<file path="src/rtl/ex_ret_addr_stack_if.sv">
// rtl/ex_ret_addr_stack_if.sv - pipeline-side bundle for the return-address stack
interface ex_ret_addr_stack_if #(
    parameter int DEPTH = 8,
    parameter int AW    = 32
);
    localparam int CW = $clog2(DEPTH) + 1;

    logic          stall_in;
    logic          flush_in;
    logic          call_in;
    logic          ret_in;
    logic [AW-1:0] PC_in;
    logic          clr_err_in;
    logic [AW-1:0] ret_addr_out;
    logic          ret_valid_out;
    logic          ret_err_out;
    logic          overflow_out;
    logic          underflow_out;
    logic [CW-1:0] count_out;

    modport master (
        output stall_in, flush_in, call_in, ret_in, PC_in, clr_err_in,
        input  ret_addr_out, ret_valid_out, ret_err_out, overflow_out, underflow_out, count_out
    );

    modport slave (
        input  stall_in, flush_in, call_in, ret_in, PC_in, clr_err_in,
        output ret_addr_out, ret_valid_out, ret_err_out, overflow_out, underflow_out, count_out
    );
endinterface

</file>
<file path="src/rtl/ex_ret_addr_stack.sv">
// rtl/ex_ret_addr_stack.sv - execute-stage circular return-address stack
module ex_ret_addr_stack #(
    parameter int DEPTH      = 8,
    parameter int AW         = 32,
    parameter int RET_OFFSET = 1
) (
    input  logic                clk,
    input  logic                rst_n,
    ex_ret_addr_stack_if.slave  bus
);
    localparam int PW = $clog2(DEPTH);
    localparam int CW = PW + 1;

    logic [AW-1:0] mem [DEPTH];
    logic [PW-1:0] ptr;
    logic [CW-1:0] count;
    logic [AW-1:0] ret_addr_q;
    logic          ret_valid_q;
    logic          ret_err_q;
    logic          overflow_q;
    logic          underflow_q;

    logic          active;
    logic          do_call;
    logic          do_ret;
    logic          empty;
    logic          full;
    logic          set_ov;
    logic          set_uf;
    logic [PW-1:0] wr_idx;
    logic [AW-1:0] push_addr;

    assign active    = !bus.stall_in && !bus.flush_in;
    assign do_call   = active && bus.call_in;
    assign do_ret    = active && bus.ret_in;
    assign empty     = (count == '0);
    assign full      = (count == CW'(DEPTH));
    // A tail call on a full stack replaces the top, so nothing old is lost.
    assign set_ov    = do_call && full && !do_ret;
    assign set_uf    = do_ret && empty;
    assign wr_idx    = (do_ret && !empty) ? ptr : ptr + PW'(1);
    assign push_addr = bus.PC_in + AW'(RET_OFFSET);

    // Storage has no reset; validity is tracked solely by count.
    always_ff @(posedge clk) begin
        if (do_call) begin
            mem[wr_idx] <= push_addr;
        end
    end

    always_ff @(posedge clk or negedge rst_n) begin
        if (!rst_n) begin
            ptr         <= '0;
            count       <= '0;
            ret_addr_q  <= '0;
            ret_valid_q <= 1'b0;
            ret_err_q   <= 1'b0;
            overflow_q  <= 1'b0;
            underflow_q <= 1'b0;
        end else begin
            ret_valid_q <= 1'b0;
            ret_err_q   <= 1'b0;
            if (!bus.stall_in) begin
                overflow_q  <= set_ov | (overflow_q & ~bus.clr_err_in);
                underflow_q <= set_uf | (underflow_q & ~bus.clr_err_in);
                if (bus.flush_in) begin
                    ptr   <= '0;
                    count <= '0;
                end else begin
                    if (do_ret && !empty) begin
                        ret_addr_q  <= mem[ptr];
                        ret_valid_q <= 1'b1;
                    end
                    if (set_uf) begin
                        ret_err_q <= 1'b1;
                    end
                    case ({bus.call_in, bus.ret_in})
                        2'b10: begin
                            ptr <= ptr + PW'(1);
                            if (!full) begin
                                count <= count + CW'(1);
                            end
                        end
                        2'b01: begin
                            if (!empty) begin
                                ptr   <= ptr - PW'(1);
                                count <= count - CW'(1);
                            end
                        end
                        2'b11: begin
                            // Underflowing tail call still pushes its return address.
                            if (empty) begin
                                ptr   <= ptr + PW'(1);
                                count <= CW'(1);
                            end
                        end
                        default: ;
                    endcase
                end
            end
        end
    end

    assign bus.ret_addr_out  = ret_addr_q;
    assign bus.ret_valid_out = ret_valid_q;
    assign bus.ret_err_out   = ret_err_q;
    assign bus.overflow_out  = overflow_q;
    assign bus.underflow_out = underflow_q;
    assign bus.count_out     = count;
endmodule

</file>
<file path="src/flat_wrapper.sv">
// flat-port wrapper written by rule: the top's interface ports become plain ports
module ex_ret_addr_stack_flat 
#(
    parameter int DEPTH      = 8,
    parameter int AW         = 32,
    parameter int RET_OFFSET = 1
)
  (clk, rst_n, bus_stall_in, bus_flush_in, bus_call_in, bus_ret_in, bus_PC_in, bus_clr_err_in, bus_ret_addr_out, bus_ret_valid_out, bus_ret_err_out, bus_overflow_out, bus_underflow_out, bus_count_out);
  ex_ret_addr_stack_if #(.DEPTH(DEPTH), .AW(AW)) bus_i ();
  input  logic clk;
  input  logic rst_n;
  input wire logic [$bits(bus_i.stall_in)-1:0] bus_stall_in;
  input wire logic [$bits(bus_i.flush_in)-1:0] bus_flush_in;
  input wire logic [$bits(bus_i.call_in)-1:0] bus_call_in;
  input wire logic [$bits(bus_i.ret_in)-1:0] bus_ret_in;
  input wire logic [$bits(bus_i.PC_in)-1:0] bus_PC_in;
  input wire logic [$bits(bus_i.clr_err_in)-1:0] bus_clr_err_in;
  output wire logic [$bits(bus_i.ret_addr_out)-1:0] bus_ret_addr_out;
  output wire logic [$bits(bus_i.ret_valid_out)-1:0] bus_ret_valid_out;
  output wire logic [$bits(bus_i.ret_err_out)-1:0] bus_ret_err_out;
  output wire logic [$bits(bus_i.overflow_out)-1:0] bus_overflow_out;
  output wire logic [$bits(bus_i.underflow_out)-1:0] bus_underflow_out;
  output wire logic [$bits(bus_i.count_out)-1:0] bus_count_out;
  assign bus_i.stall_in = bus_stall_in;
  assign bus_i.flush_in = bus_flush_in;
  assign bus_i.call_in = bus_call_in;
  assign bus_i.ret_in = bus_ret_in;
  assign bus_i.PC_in = bus_PC_in;
  assign bus_i.clr_err_in = bus_clr_err_in;
  assign bus_ret_addr_out = bus_i.ret_addr_out;
  assign bus_ret_valid_out = bus_i.ret_valid_out;
  assign bus_ret_err_out = bus_i.ret_err_out;
  assign bus_overflow_out = bus_i.overflow_out;
  assign bus_underflow_out = bus_i.underflow_out;
  assign bus_count_out = bus_i.count_out;
  ex_ret_addr_stack #(.DEPTH(DEPTH), .AW(AW), .RET_OFFSET(RET_OFFSET)) u_core (.clk(clk), .rst_n(rst_n), .bus(bus_i));
endmodule
</file>
<file path="config.mk">
export PLATFORM = asap7
export DESIGN_NAME = ex_ret_addr_stack_flat
export DESIGN_NICKNAME = d
export VERILOG_FILES = /design/src/rtl/ex_ret_addr_stack_if.sv /design/src/rtl/ex_ret_addr_stack.sv /design/src/flat_wrapper.sv
export SDC_FILE = /design/constraint.sdc
export NUM_CORES = 1
export LEC_CHECK = 0
export BUFFER_PORTS_ARGS = -buffer_cell BUFx2_ASAP7_75t_R
export CAP_MARGIN = 5
export CORE_UTILIZATION = 50
export CORNER = BC
export DETAILED_ROUTE_END_ITERATION = 16
export GPL_TIMING_DRIVEN = 0
export PLACE_DENSITY_LB_ADDON = 0.05
export SYNTH_ARGS = -nofsm -noshare
export SYNTH_HDL_FRONTEND = slang
export SYNTH_SLANG_ARGS = --single-unit
export TNS_END_PERCENT = 1
</file>
<file path="constraint.sdc">
# times in ps, capacitances in fF
create_clock -name clk -period 340 [get_ports clk]
set_input_delay 85 -clock clk [delete_from_list [all_inputs] [get_ports clk]]
set_output_delay 85 -clock clk [all_outputs]
set_load 3 [all_outputs]
</file>
==> reports/metrics.cfg, run 1 <==
[routing]
wl_m3_um = 2650
drtIter0Drc = 302
wl_m2_um = 2420
first_pass_iters = 4
finalWirelength_um = 5830
vias_per_cell = 8.30
vias = 16100
drc = 0
m4_wirelength_um = 638
routedWlPerCell_um = 3.00
ant_nets = 0

[die]
dieArea_um2 = 539
core_um2 = 446
ioPinCount = 79
dieHeight_um = 23.2
rows = 78
dieWidth_um = 23.2
initial_core_util_pct = 50.5

[synthesis]
avgSynthCellArea_um2 = 0.140
synth_warnings = 1
synth_most_common_cell = DFFHQNx1
synth_area_leaders = DFFHQNx1 33%, AOI21x1 7.3%, DFFASRHQNx1 7.2%, AO21x1 6.9%, OA21x2 5.8%
syn_inst = 1609
synth-main-ff-cell = DFFHQNx1
synth-async-reset-ratio_pct = 14.4
ys_ff_latch = 299
synth.distinct_cells = 36
ys_seq_area_share_pct = 40.4
yosysTopAreaCellShare_pct = 33.2
synth_common_cells = 256 x DFFHQNx1, 177 x AO21x1, 141 x AOI21x1
yosysTopAreaCell = DFFHQNx1
syn_area_um2 = 225

[global_route]
grt_pass1_wl_um = 8530
grt_max_degree = 44
first_global_vias = 14100
track_usage_pct = 12.9
grt.overflow.total = 0

[worst_setup_path]
reg2reg_slack_ps = 70
slowest_delay_ps = 53
crit_top_cell = BUFx2
crit_path_top_delay_cell = DFFASRHQNx1
setup.worst_path.start = u_core.ptr[1]
startpoint_type = flip-flop
cp-end-kind = flip-flop
r2r-start = u_core.ptr[1]
critical-path-top-delay-family = buffers and inverters
path_cells = BUFx2 > BUFx2 > BUFx2 > BUFx2 > BUFx2 > AO31x2 > OA21x2
cp_num_buf_inv = 5
r2r_cells = 7
cp.arrival_ps = 336
rr_endpoint = u_core.mem[5][28]
crit_fanout = 10
required_ps = 406
critical_path_class = reg2reg

[sta]
relSlewSlack_pct = 50.9
timing.final.max_slew_violations = 0
post-route-period-util_pct = 79.3
fmax_ghz = 3.71
skew_ps = 5.05
fin_tns_setup_ps = 0
tightest_slew_ps = 157
setup_viol = 0
rsz0062_at_grt = false
final.min_clock_period_ps = 270
hold_viol = 0

[clock_network]
cts_tree = done
cts.clk_slew.worst_paths_ps = 12
numClockSinks = 299
postCtsSetupRepairBufs = 0
cts_hold_buf = 0
clk_latency_ps = 74
cts_buffer_depth = 3
cts_buffers = 36
cts_resized = 0
cts.htree.levels = 2
root_buffer = BUFx4

[place]
hpwl_um = 4600
place_congestion = 0.629
io_buffers = 75
dp_cells = 1882

[min_path]
hp-start = bus_clr_err_in
min_to = u_core.bus.overflow_out
min_path_cells = 3
hold_path.class = in2reg

[power]
power.density_nw_per_um2 = 28500
ir_worst_vdd_uv = 9210
p_leak_nw = 146

[final_layout]
nNetsFinal = 1804
diodes = 0
fin_cells = 1943
drive_gt1_share_pct = 35.0
syn2layout_area_growth_pct = 9.12

[status]
status = completed

[run]
drv_cap = 0

## cell type report
type                            count  area [µm²]
Inverter                          111        4.88
Clock buffer                       61        8.68
Sequential cell                   299        91.0
Timing Repair Buffer               75        5.47
Fill cell                        2436         200
Multi-Input combinational cell   1043         117
Buffer                            155        12.0
Tap cell                          156        4.55
Tie cell                           43        1.88
## state kept, by name (all words and copies together), names as in the netlist
signal                    cells
u_core.bus.count_out          4
u_core.bus.ret_addr_out      32
u_core.bus.overflow_out       1
u_core.mem                  256
u_core.bus.ret_valid_out      1
u_core.bus.ret_err_out        1
u_core.bus.underflow_out      1
u_core.ptr                    3
## power breakdown
group	total (mW)	switching (mW)	internal [mW]	leakage, nW
logic	3.10	1.63	1.47	98.1
clock network	1.11	0.486	0.621	7.19
registers	2.80	0.416	2.39	41.0
## worst min-delay path: stages
cell     delay (ps)
BUFx2            10
NAND2x1           6
AO21x1           14
## layout by cell type, fill, tap and decap left out, drive strengths merged
cell / n
AND3: 53
AOI22: 1
OA211: 11
AND2: 70
AND5: 11
AOI21: 141
NAND3: 5
AND4: 96
DFFASRHQN: 43
TIEHI: 43
OR2: 13
XNOR2: 29
XOR2: 25
INV: 111
OA21: 127
AO31: 36
OR4: 2
DFFHQN: 256
OAI22: 2
OR3: 10
AO221: 64
NAND2: 65
OR5: 4
FA: 1
AO21: 177
OAI21: 40
NOR2: 37
AOI211: 1
OA31: 22
BUF: 291
## metal layers
layer | vias to the layer above | part of all wire (%) | track usage (%)
M1 | 5976 | - | -
M2 | 9123 | 42 | 33.2
M3 | 927 | 45 | 24.5
M4 | 93 | 11 | 3.38
M5 | 4 | 2.0 | 2.21
M6 | 0 | 0.051 | 0
M7 | - | 0 | 0
## cell families after synthesis
logic type	count (synthesis)	synth area share [%]
AOI/OAI and AO/OA	622	32.9
xor gates and xnor gates	54	3.85
adders and majority gates	1	0.0907
buffers and inverters	266	7.52
other	1	0.0194
and+or+nand+nor	366	15.2
DFF	299	40.4
## how the worst max path moves through the flow
stage	slack, ps	depth (start not counted)	endpoint
6_report	70	7	u_core.mem[5][28]
4_1_cts	72	8	u_core.mem[4][28]
3_3_place_gp	39	9	u_core.mem[4][26]
2_1_floorplan	72	9	u_core.mem[5][31]
3_5_place_dp	37	9	u_core.mem[4][28]
5_1_grt	63	8	u_core.mem[4][29]
## through the flow
stage	total power, mW	utilization (%)	hold WS (ps)	setup WS, ps	area [µm²]
after floorplan	5.34	-	33.3	71.7	227
after global placement	5.90	53.2	34.8	39.5	237
after detailed placement	5.92	53.2	35.2	36.9	237
after CTS	7.00	55.1	25.9	71.7	246
after global routing	7.21	55.1	24.8	62.9	246
final	7.01	55.1	29.3	70.3	246
Note: power is estimated with default switching activity, not from simulation.
==> run 2: changes to the inputs <==
--- a/config.mk
+++ b/config.mk
@@ -5,6 +5,7 @@
 export SDC_FILE = /design/constraint.sdc
 export NUM_CORES = 1
 export LEC_CHECK = 0
+export ABC_AREA = 1
 export BUFFER_PORTS_ARGS = -buffer_cell BUFx2_ASAP7_75t_R
 export CAP_MARGIN = 5
 export CORE_UTILIZATION = 50
==> constraint.sdc (replaced) <==
# times in ps, capacitances in fF
create_clock -name clk -period 240 [get_ports clk]
set_input_delay 60 -clock clk [delete_from_list [all_inputs] [get_ports clk]]
set_output_delay 60 -clock clk [all_outputs]
set_load 3 [all_outputs]
==> reports/metrics.cfg, run 2 <==
[routing]
vias = 16900
routedWlPerCell_um = 2.56
first_pass_iters = 4
finalWirelength_um = 5880
ant_nets = 0
drtIter0Drc = 208
drc = 0
vias_per_cell = 7.38

[worst_setup_path]
path_cells = NAND2x2 > NOR2x2 > OAI21x1 > INVx2 > OAI21x1 > BUFx6f > INVx6 > BUFx12f > BUFx6f > AO21x1 > NAND2x1
cp.depth = 11
cp-end-kind = flip-flop
startpoint_type = flip-flop
rr_endpoint = u_core.mem[0][11]
slowest_delay_ps = 52
critical-path-top-delay-family = buffers and inverters
endpoint = u_core.mem[0][11]
reg2reg_slack_ps = -4
required_ps = 296
cp.arrival_ps = 300
cp_num_buf_inv = 5
crit_path_top_delay_cell = DFFASRHQNx1
crit_fanout = 10
r2r-start = u_core.bus.count_out[3]
critical_path_class = reg2reg
setup.worst_path.start = u_core.bus.count_out[3]
r2r_cells = 11

[final_layout]
mostFrequentLayoutCell = NAND2x1
diodes = 0
ff_latch_area_um2 = 91.0
drive_gt1_share_pct = 21.1
syn2layout_area_growth_pct = 12.3
nNetsFinal = 2167
top_register = u_core.mem
fin_util_pct = 57.0
fillCellCount = 2640
layout_common_cells = 289 x NAND2x1, 280 x OAI21x1, 256 x DFFHQNx1
largest_reg_flops = 256
multi_input_area_um2 = 129

[sta]
final.min_clock_period_ps = 244
skew_ps = 6.74
setup_viol = 34
post-route-period-util_pct = 102
tightest_slew_ps = 162
rsz0062_at_grt = true
relSlewSlack_pct = 49.5
fin_tns_setup_ps = -49.3
fmax_ghz = 4.10
hold_viol = 0
timing.final.max_slew_violations = 0
setup_slack_ps = -3.72

[synthesis]
ys_ff_latch = 299
syn_inst = 1932
synth-async-reset-ratio_pct = 14.4
synth_area_leaders = DFFHQNx1 31%, OAI21x1 14%, NAND2x1 11%, DFFASRHQNx1 6.8%, AOI21x1 6.0%
ys_seq_area_share_pct = 38.0
avgSynthCellArea_um2 = 0.124
synth_common_cells = 293 x NAND2x1, 280 x OAI21x1, 256 x DFFHQNx1, 256 x INVx1, 130 x AO21x1
yosysTopAreaCell = DFFHQNx1
synth_most_common_cell = NAND2x1
syn_area_um2 = 239
yosysTopAreaCellShare_pct = 31.2
synth.distinct_cells = 31
synth-main-ff-cell = DFFHQNx1
synth_warnings = 1

[run]
drv_cap = 0

[global_route]
grt_max_degree = 44
first_global_vias = 15200
track_usage_pct = 12.4
grt_pass1_wl_um = 8710
grt.overflow.total = 0

[place]
hpwl_um = 4470
io_buffers = 77
place_congestion = 0.592
place_ws_ps = -58.8

[power]
power.density_nw_per_um2 = 39800
ir_worst_vdd_uv = 15200
p_leak_nw = 167

[clock_network]
cts.clk_slew.worst_paths_ps = 15
cts_hold_buf = 0
cts_tree = done
numClockSinks = 299
clk_latency_ps = 67
cts_buffer_depth = 3
root_buffer = BUFx8
cts.htree.levels = 1
cts_buffers = 17

[min_path]
hold_path.class = in2reg

[status]
violations = setup timing
status = finished with violations

[die]
dieArea_um2 = 570
dieWidth_um = 23.9
initial_core_util_pct = 50.8
ioPinCount = 79
core_um2 = 471
rows = 80
dieHeight_um = 23.9

==> run 2: cell count changes in the layout (fill, tap and decap cells not counted), moves of 47 or more <==
cell,delta
OA21x2,-122
AO221x1,-64
BUFx2,-78
AO21x1,-47
NAND2x1,+224
AND4x1,-95
NOR2x1,+75
INVx1,+140
OAI21x1,+240
==> run 2: stage by stage <==
step	area (µm²)	cells	hold WS [ps]	total power [mW]
CTS	265	2281	12.8	10.6
finish	269	2297	13.5	10.7
detailed placement	252	2211	34.6	8.97
global placement	252	2211	34.2	8.93
global route	269	2297	11.7	11.0
floorplan	242	1974	33.1	8.14
==> run 2: power by group <==
part	internal [mW]	switching (mW)
Sequential	3.42	0.437
Combinational	2.20	3.22
Clock	0.762	0.665
Total	6.38	4.32
==> run 2: timing repair <==
item | 4_1_cts | 5_1_grt
pin swaps | 18 | 20
gates resized for setup | 92 | 48
cloned | 4 | 2
setup endpoints to repair | 288 | 271
setup buffers | 37 | 15
==> run 2: worst min-delay path by stage <==
stage,from,slack (ps),endpoint,depth (start not counted)
6_report,bus_clr_err_in,13,u_core.bus.overflow_out,3
5_1_grt,bus_clr_err_in,12,u_core.bus.overflow_out,3
4_1_cts,bus_clr_err_in,13,u_core.bus.underflow_out,3
3_5_place_dp,u_core.mem[2][8],35,u_core.mem[2][8],1
3_3_place_gp,u_core.mem[2][6],34,u_core.mem[2][6],1
2_1_floorplan,u_core.mem[3][10],33,u_core.mem[3][10],1
==> run 2: per-layer routing <==
layer  wire [µm]  up-vias  GRT usage, %
M2          2350     9475          31.1
M7             0        -             0
M1             -     6536             -
M3          2820      864          25.1
M4           632       72          2.76
M6             0        0             0
M5            79        0          1.50
==> run 2: cell type report <==
type	count	share of cell area, %
Buffer	122	4.78
Clock buffer	29	2.50
Inverter	259	4.31
Multi-Input combinational cell	1251	47.9
Sequential cell	299	33.9
Tap cell	160	1.74
Tie cell	43	0.700
Timing Repair Buffer	134	4.24
==> run 2: kinds of logic (layout without fill, tap and decap cells) <==
group           Yosys count  count (layout)  share of synthesized area, %
buf+inv                 382             544                          8.72
flops                   299             299                          38.0
other cells               1              43                        0.0183
fa+ha+maj                 1               1                        0.0853
simple gates            676             677                          26.2
compound gates          540             540                          24.7
xor+xnor                 33              33                          2.21
==> run 2: worst reg2reg max path, stage by stage (launching register included) <==
cell	delay, ps
DFFASRHQNx1	52
NAND2x2	18
NOR2x2	20
OAI21x1	21
INVx2	10
OAI21x1	12
BUFx6f	19
INVx6	17
BUFx12f	18
BUFx6f	19
AO21x1	18
NAND2x1	8
==> run 3: changes to the inputs <==
--- a/config.mk
+++ b/config.mk
@@ -8,7 +8,7 @@
 export ABC_AREA = 1
 export BUFFER_PORTS_ARGS = -buffer_cell BUFx2_ASAP7_75t_R
 export CAP_MARGIN = 5
-export CORE_UTILIZATION = 50
+export CORE_UTILIZATION = 45
 export CORNER = BC
 export DETAILED_ROUTE_END_ITERATION = 16
 export GPL_TIMING_DRIVEN = 0
==> reports/metrics.cfg, run 3 (synthesized netlist as in run 2, its figures left out) <==
[routing]
drc = 0
ant_nets = 0
first_pass_iters = 4
drtIter0Drc = 222
finalWirelength_um = 6140
vias_per_cell = 7.32
routedWlPerCell_um = 2.68
vias = 16800

[clock_network]
cts_tree = done
cts.htree.levels = 1
cts_buffers = 17
clk_latency_ps = 67
cts_buffer_depth = 3
root_buffer = BUFx8
cts.clk_slew.worst_paths_ps = 16
numClockSinks = 299

[sta]
setup_viol = 256
tightest_slew_ps = 165
final.min_clock_period_ps = 258
relSlewSlack_pct = 48.3
fmax_ghz = 3.88
hold_viol = 0
setup_slack_ps = -17.7
timing.final.max_slew_violations = 0
rsz0062_at_grt = true
post-route-period-util_pct = 107
skew_ps = 6.58

[final_layout]
nNetsFinal = 2154
syn2layout_area_growth_pct = 11.9
drive_gt1_share_pct = 20.5
diodes = 0
layout_common_cells = 289 x NAND2x1, 280 x OAI21x1, 256 x DFFHQNx1
mostFrequentLayoutCell = NAND2x1
top_register = u_core.mem
fillCellCount = 2907
largest_reg_flops = 256
design_area_um2 = 268

[place]
io_buffers = 77
place_ws_ps = -59.9
postPlaceCellArea_um2 = 252
place_congestion = 0.591
hpwl_um = 4670

[power]
p_seq_share_pct = 36.0
power_frac_comb_pct = 50.8
intPower_mw = 6.35
ir_worst_vdd_uv = 9710
power_mw = 10.7
power.density_nw_per_um2 = 40000
p_sw_mw = 4.35
pwr-share-clk_pct = 13.2
p_leak_nw = 166
p_sw_share_pct = 40.6

[die]
core_um2 = 528
dieHeight_um = 25.1
dieArea_um2 = 628
dieWidth_um = 25.1
initial_core_util_pct = 45.3
ioPinCount = 79
rows = 85

[worst_setup_path]
crit_top_cell = NOR2x2
cp.arrival_ps = 309
endpoint = u_core.mem[5][22]
r2r-start = u_core.bus.count_out[0]
startpoint_type = flip-flop
cp.depth = 11
r2r_cells = 11
slowest_delay_ps = 50
critical_path_class = reg2reg
required_ps = 291
crit_fanout = 10
cp-end-kind = flip-flop
cp_num_buf_inv = 3
reg2reg_slack_ps = -18
path_cells = BUFx3 > NAND2x2 > NOR2x2 > NOR2x2 > NOR2x1 > NOR2x2 > NAND2x2 > NOR2x2 > INVx2 > BUFx6f > OAI21x1
crit_path_top_delay_cell = DFFASRHQNx1
setup.worst_path.start = u_core.bus.count_out[0]
critical-path-top-delay-family = simple AND/OR/NAND/NOR gates
rr_endpoint = u_core.mem[5][22]

[status]
violations = setup timing
status = finished with violations

[global_route]
first_global_vias = 14800
track_usage_pct = 11.9
grt.overflow.total = 0
grt_pass1_wl_um = 8970
grt_max_degree = 44

[min_path]
hold_path.class = in2reg

[run]
drv_cap = 0

==> run 3: changes by cell type in the layout (fill, tap and decap cells not counted), sizes merged <==
cell / change
BUF: -14
INV: +2
NOR2: -1
==> run 3: metal layers <==
layer / vias to the layer above / routed length (µm) / part of all wire [%] / track usage (%)
M6: 0 / 3 / 0.049 / 0
M7: - / 0 / 0 / 0
M2: 9372 / 2560 / 42 / 30.2
M1: 6509 / - / - / -
M3: 828 / 2910 / 47 / 23.4
M5: 2 / 90 / 1.5 / 1.42
M4: 85 / 580 / 9.4 / 2.51
==> run 3: worst reg2reg max path: stages (launching register included) <==
cell,delay (ps)
DFFASRHQNx1,50
BUFx3,21
NAND2x2,12
NOR2x2,19
NOR2x2,24
NOR2x1,18
NOR2x2,17
NAND2x2,17
NOR2x2,15
INVx2,13
BUFx6f,20
OAI21x1,15
==> run 3: final cells by class <==
type | instances | area (µm²) | share of cell area [%]
multi-input cells | 1250 | 128 | 47.9
clock buffers | 27 | 6.46 | 2.41
repair buffers | 122 | 10.3 | 3.83
clock inverters | 2 | 0.175 | 0.0654
tie cells | 43 | 1.88 | 0.703
inverters | 259 | 11.6 | 4.33
flip-flops and latches | 299 | 91.0 | 34.0
well taps | 170 | 4.96 | 1.85
plain buffers | 122 | 13.1 | 4.91
==> run 3: power groups by stage <==
stage	registers (mW)	clock network [mW]	logic (mW)
finish	3.85	1.42	5.43
global route	3.89	1.48	5.66
CTS	3.85	1.43	5.28
detailed placement	3.92	0	5.07
global placement	3.91	0	5.04
floorplan	3.87	0	4.27
==> run 3: timing repair <==
item,4_1_cts,5_1_grt
setup buffers,27,15
endpoints found under the hold margin,0,0
setup endpoints to repair,288,278
cloned,2,1
pin swaps,21,23
gates resized for setup,95,40
hold buffers,0,0
==> run 3: per-stage QoR <==
step | utilization [%] | TNS, ps | cells | hold slack [ps]
final | 50.7 | -2543 | 2294 | 10.9
after global routing | 50.7 | -4434 | 2294 | 7.33
after CTS | 50.2 | -2299 | 2279 | 9.01
after detailed placement | 47.8 | -12472 | 2221 | 34.3
after global placement | 47.8 | -12093 | 2221 | 34.1
after floorplan | - | -1745 | 1974 | 33.1
==> run 3: worst min-delay path by stage <==
stage                      startpoint                        to  slack (ps)  cells past startpoint
floorplan           u_core.mem[3][10]         u_core.mem[3][10]          33                      1
global placement     u_core.mem[2][8]          u_core.mem[2][8]          34                      1
detailed placement  u_core.mem[3][14]         u_core.mem[3][14]          34                      1
CTS                    bus_clr_err_in  u_core.bus.underflow_out           9                      3
global route           bus_clr_err_in  u_core.bus.underflow_out           7                      3
finish                 bus_clr_err_in  u_core.bus.underflow_out          11                      3
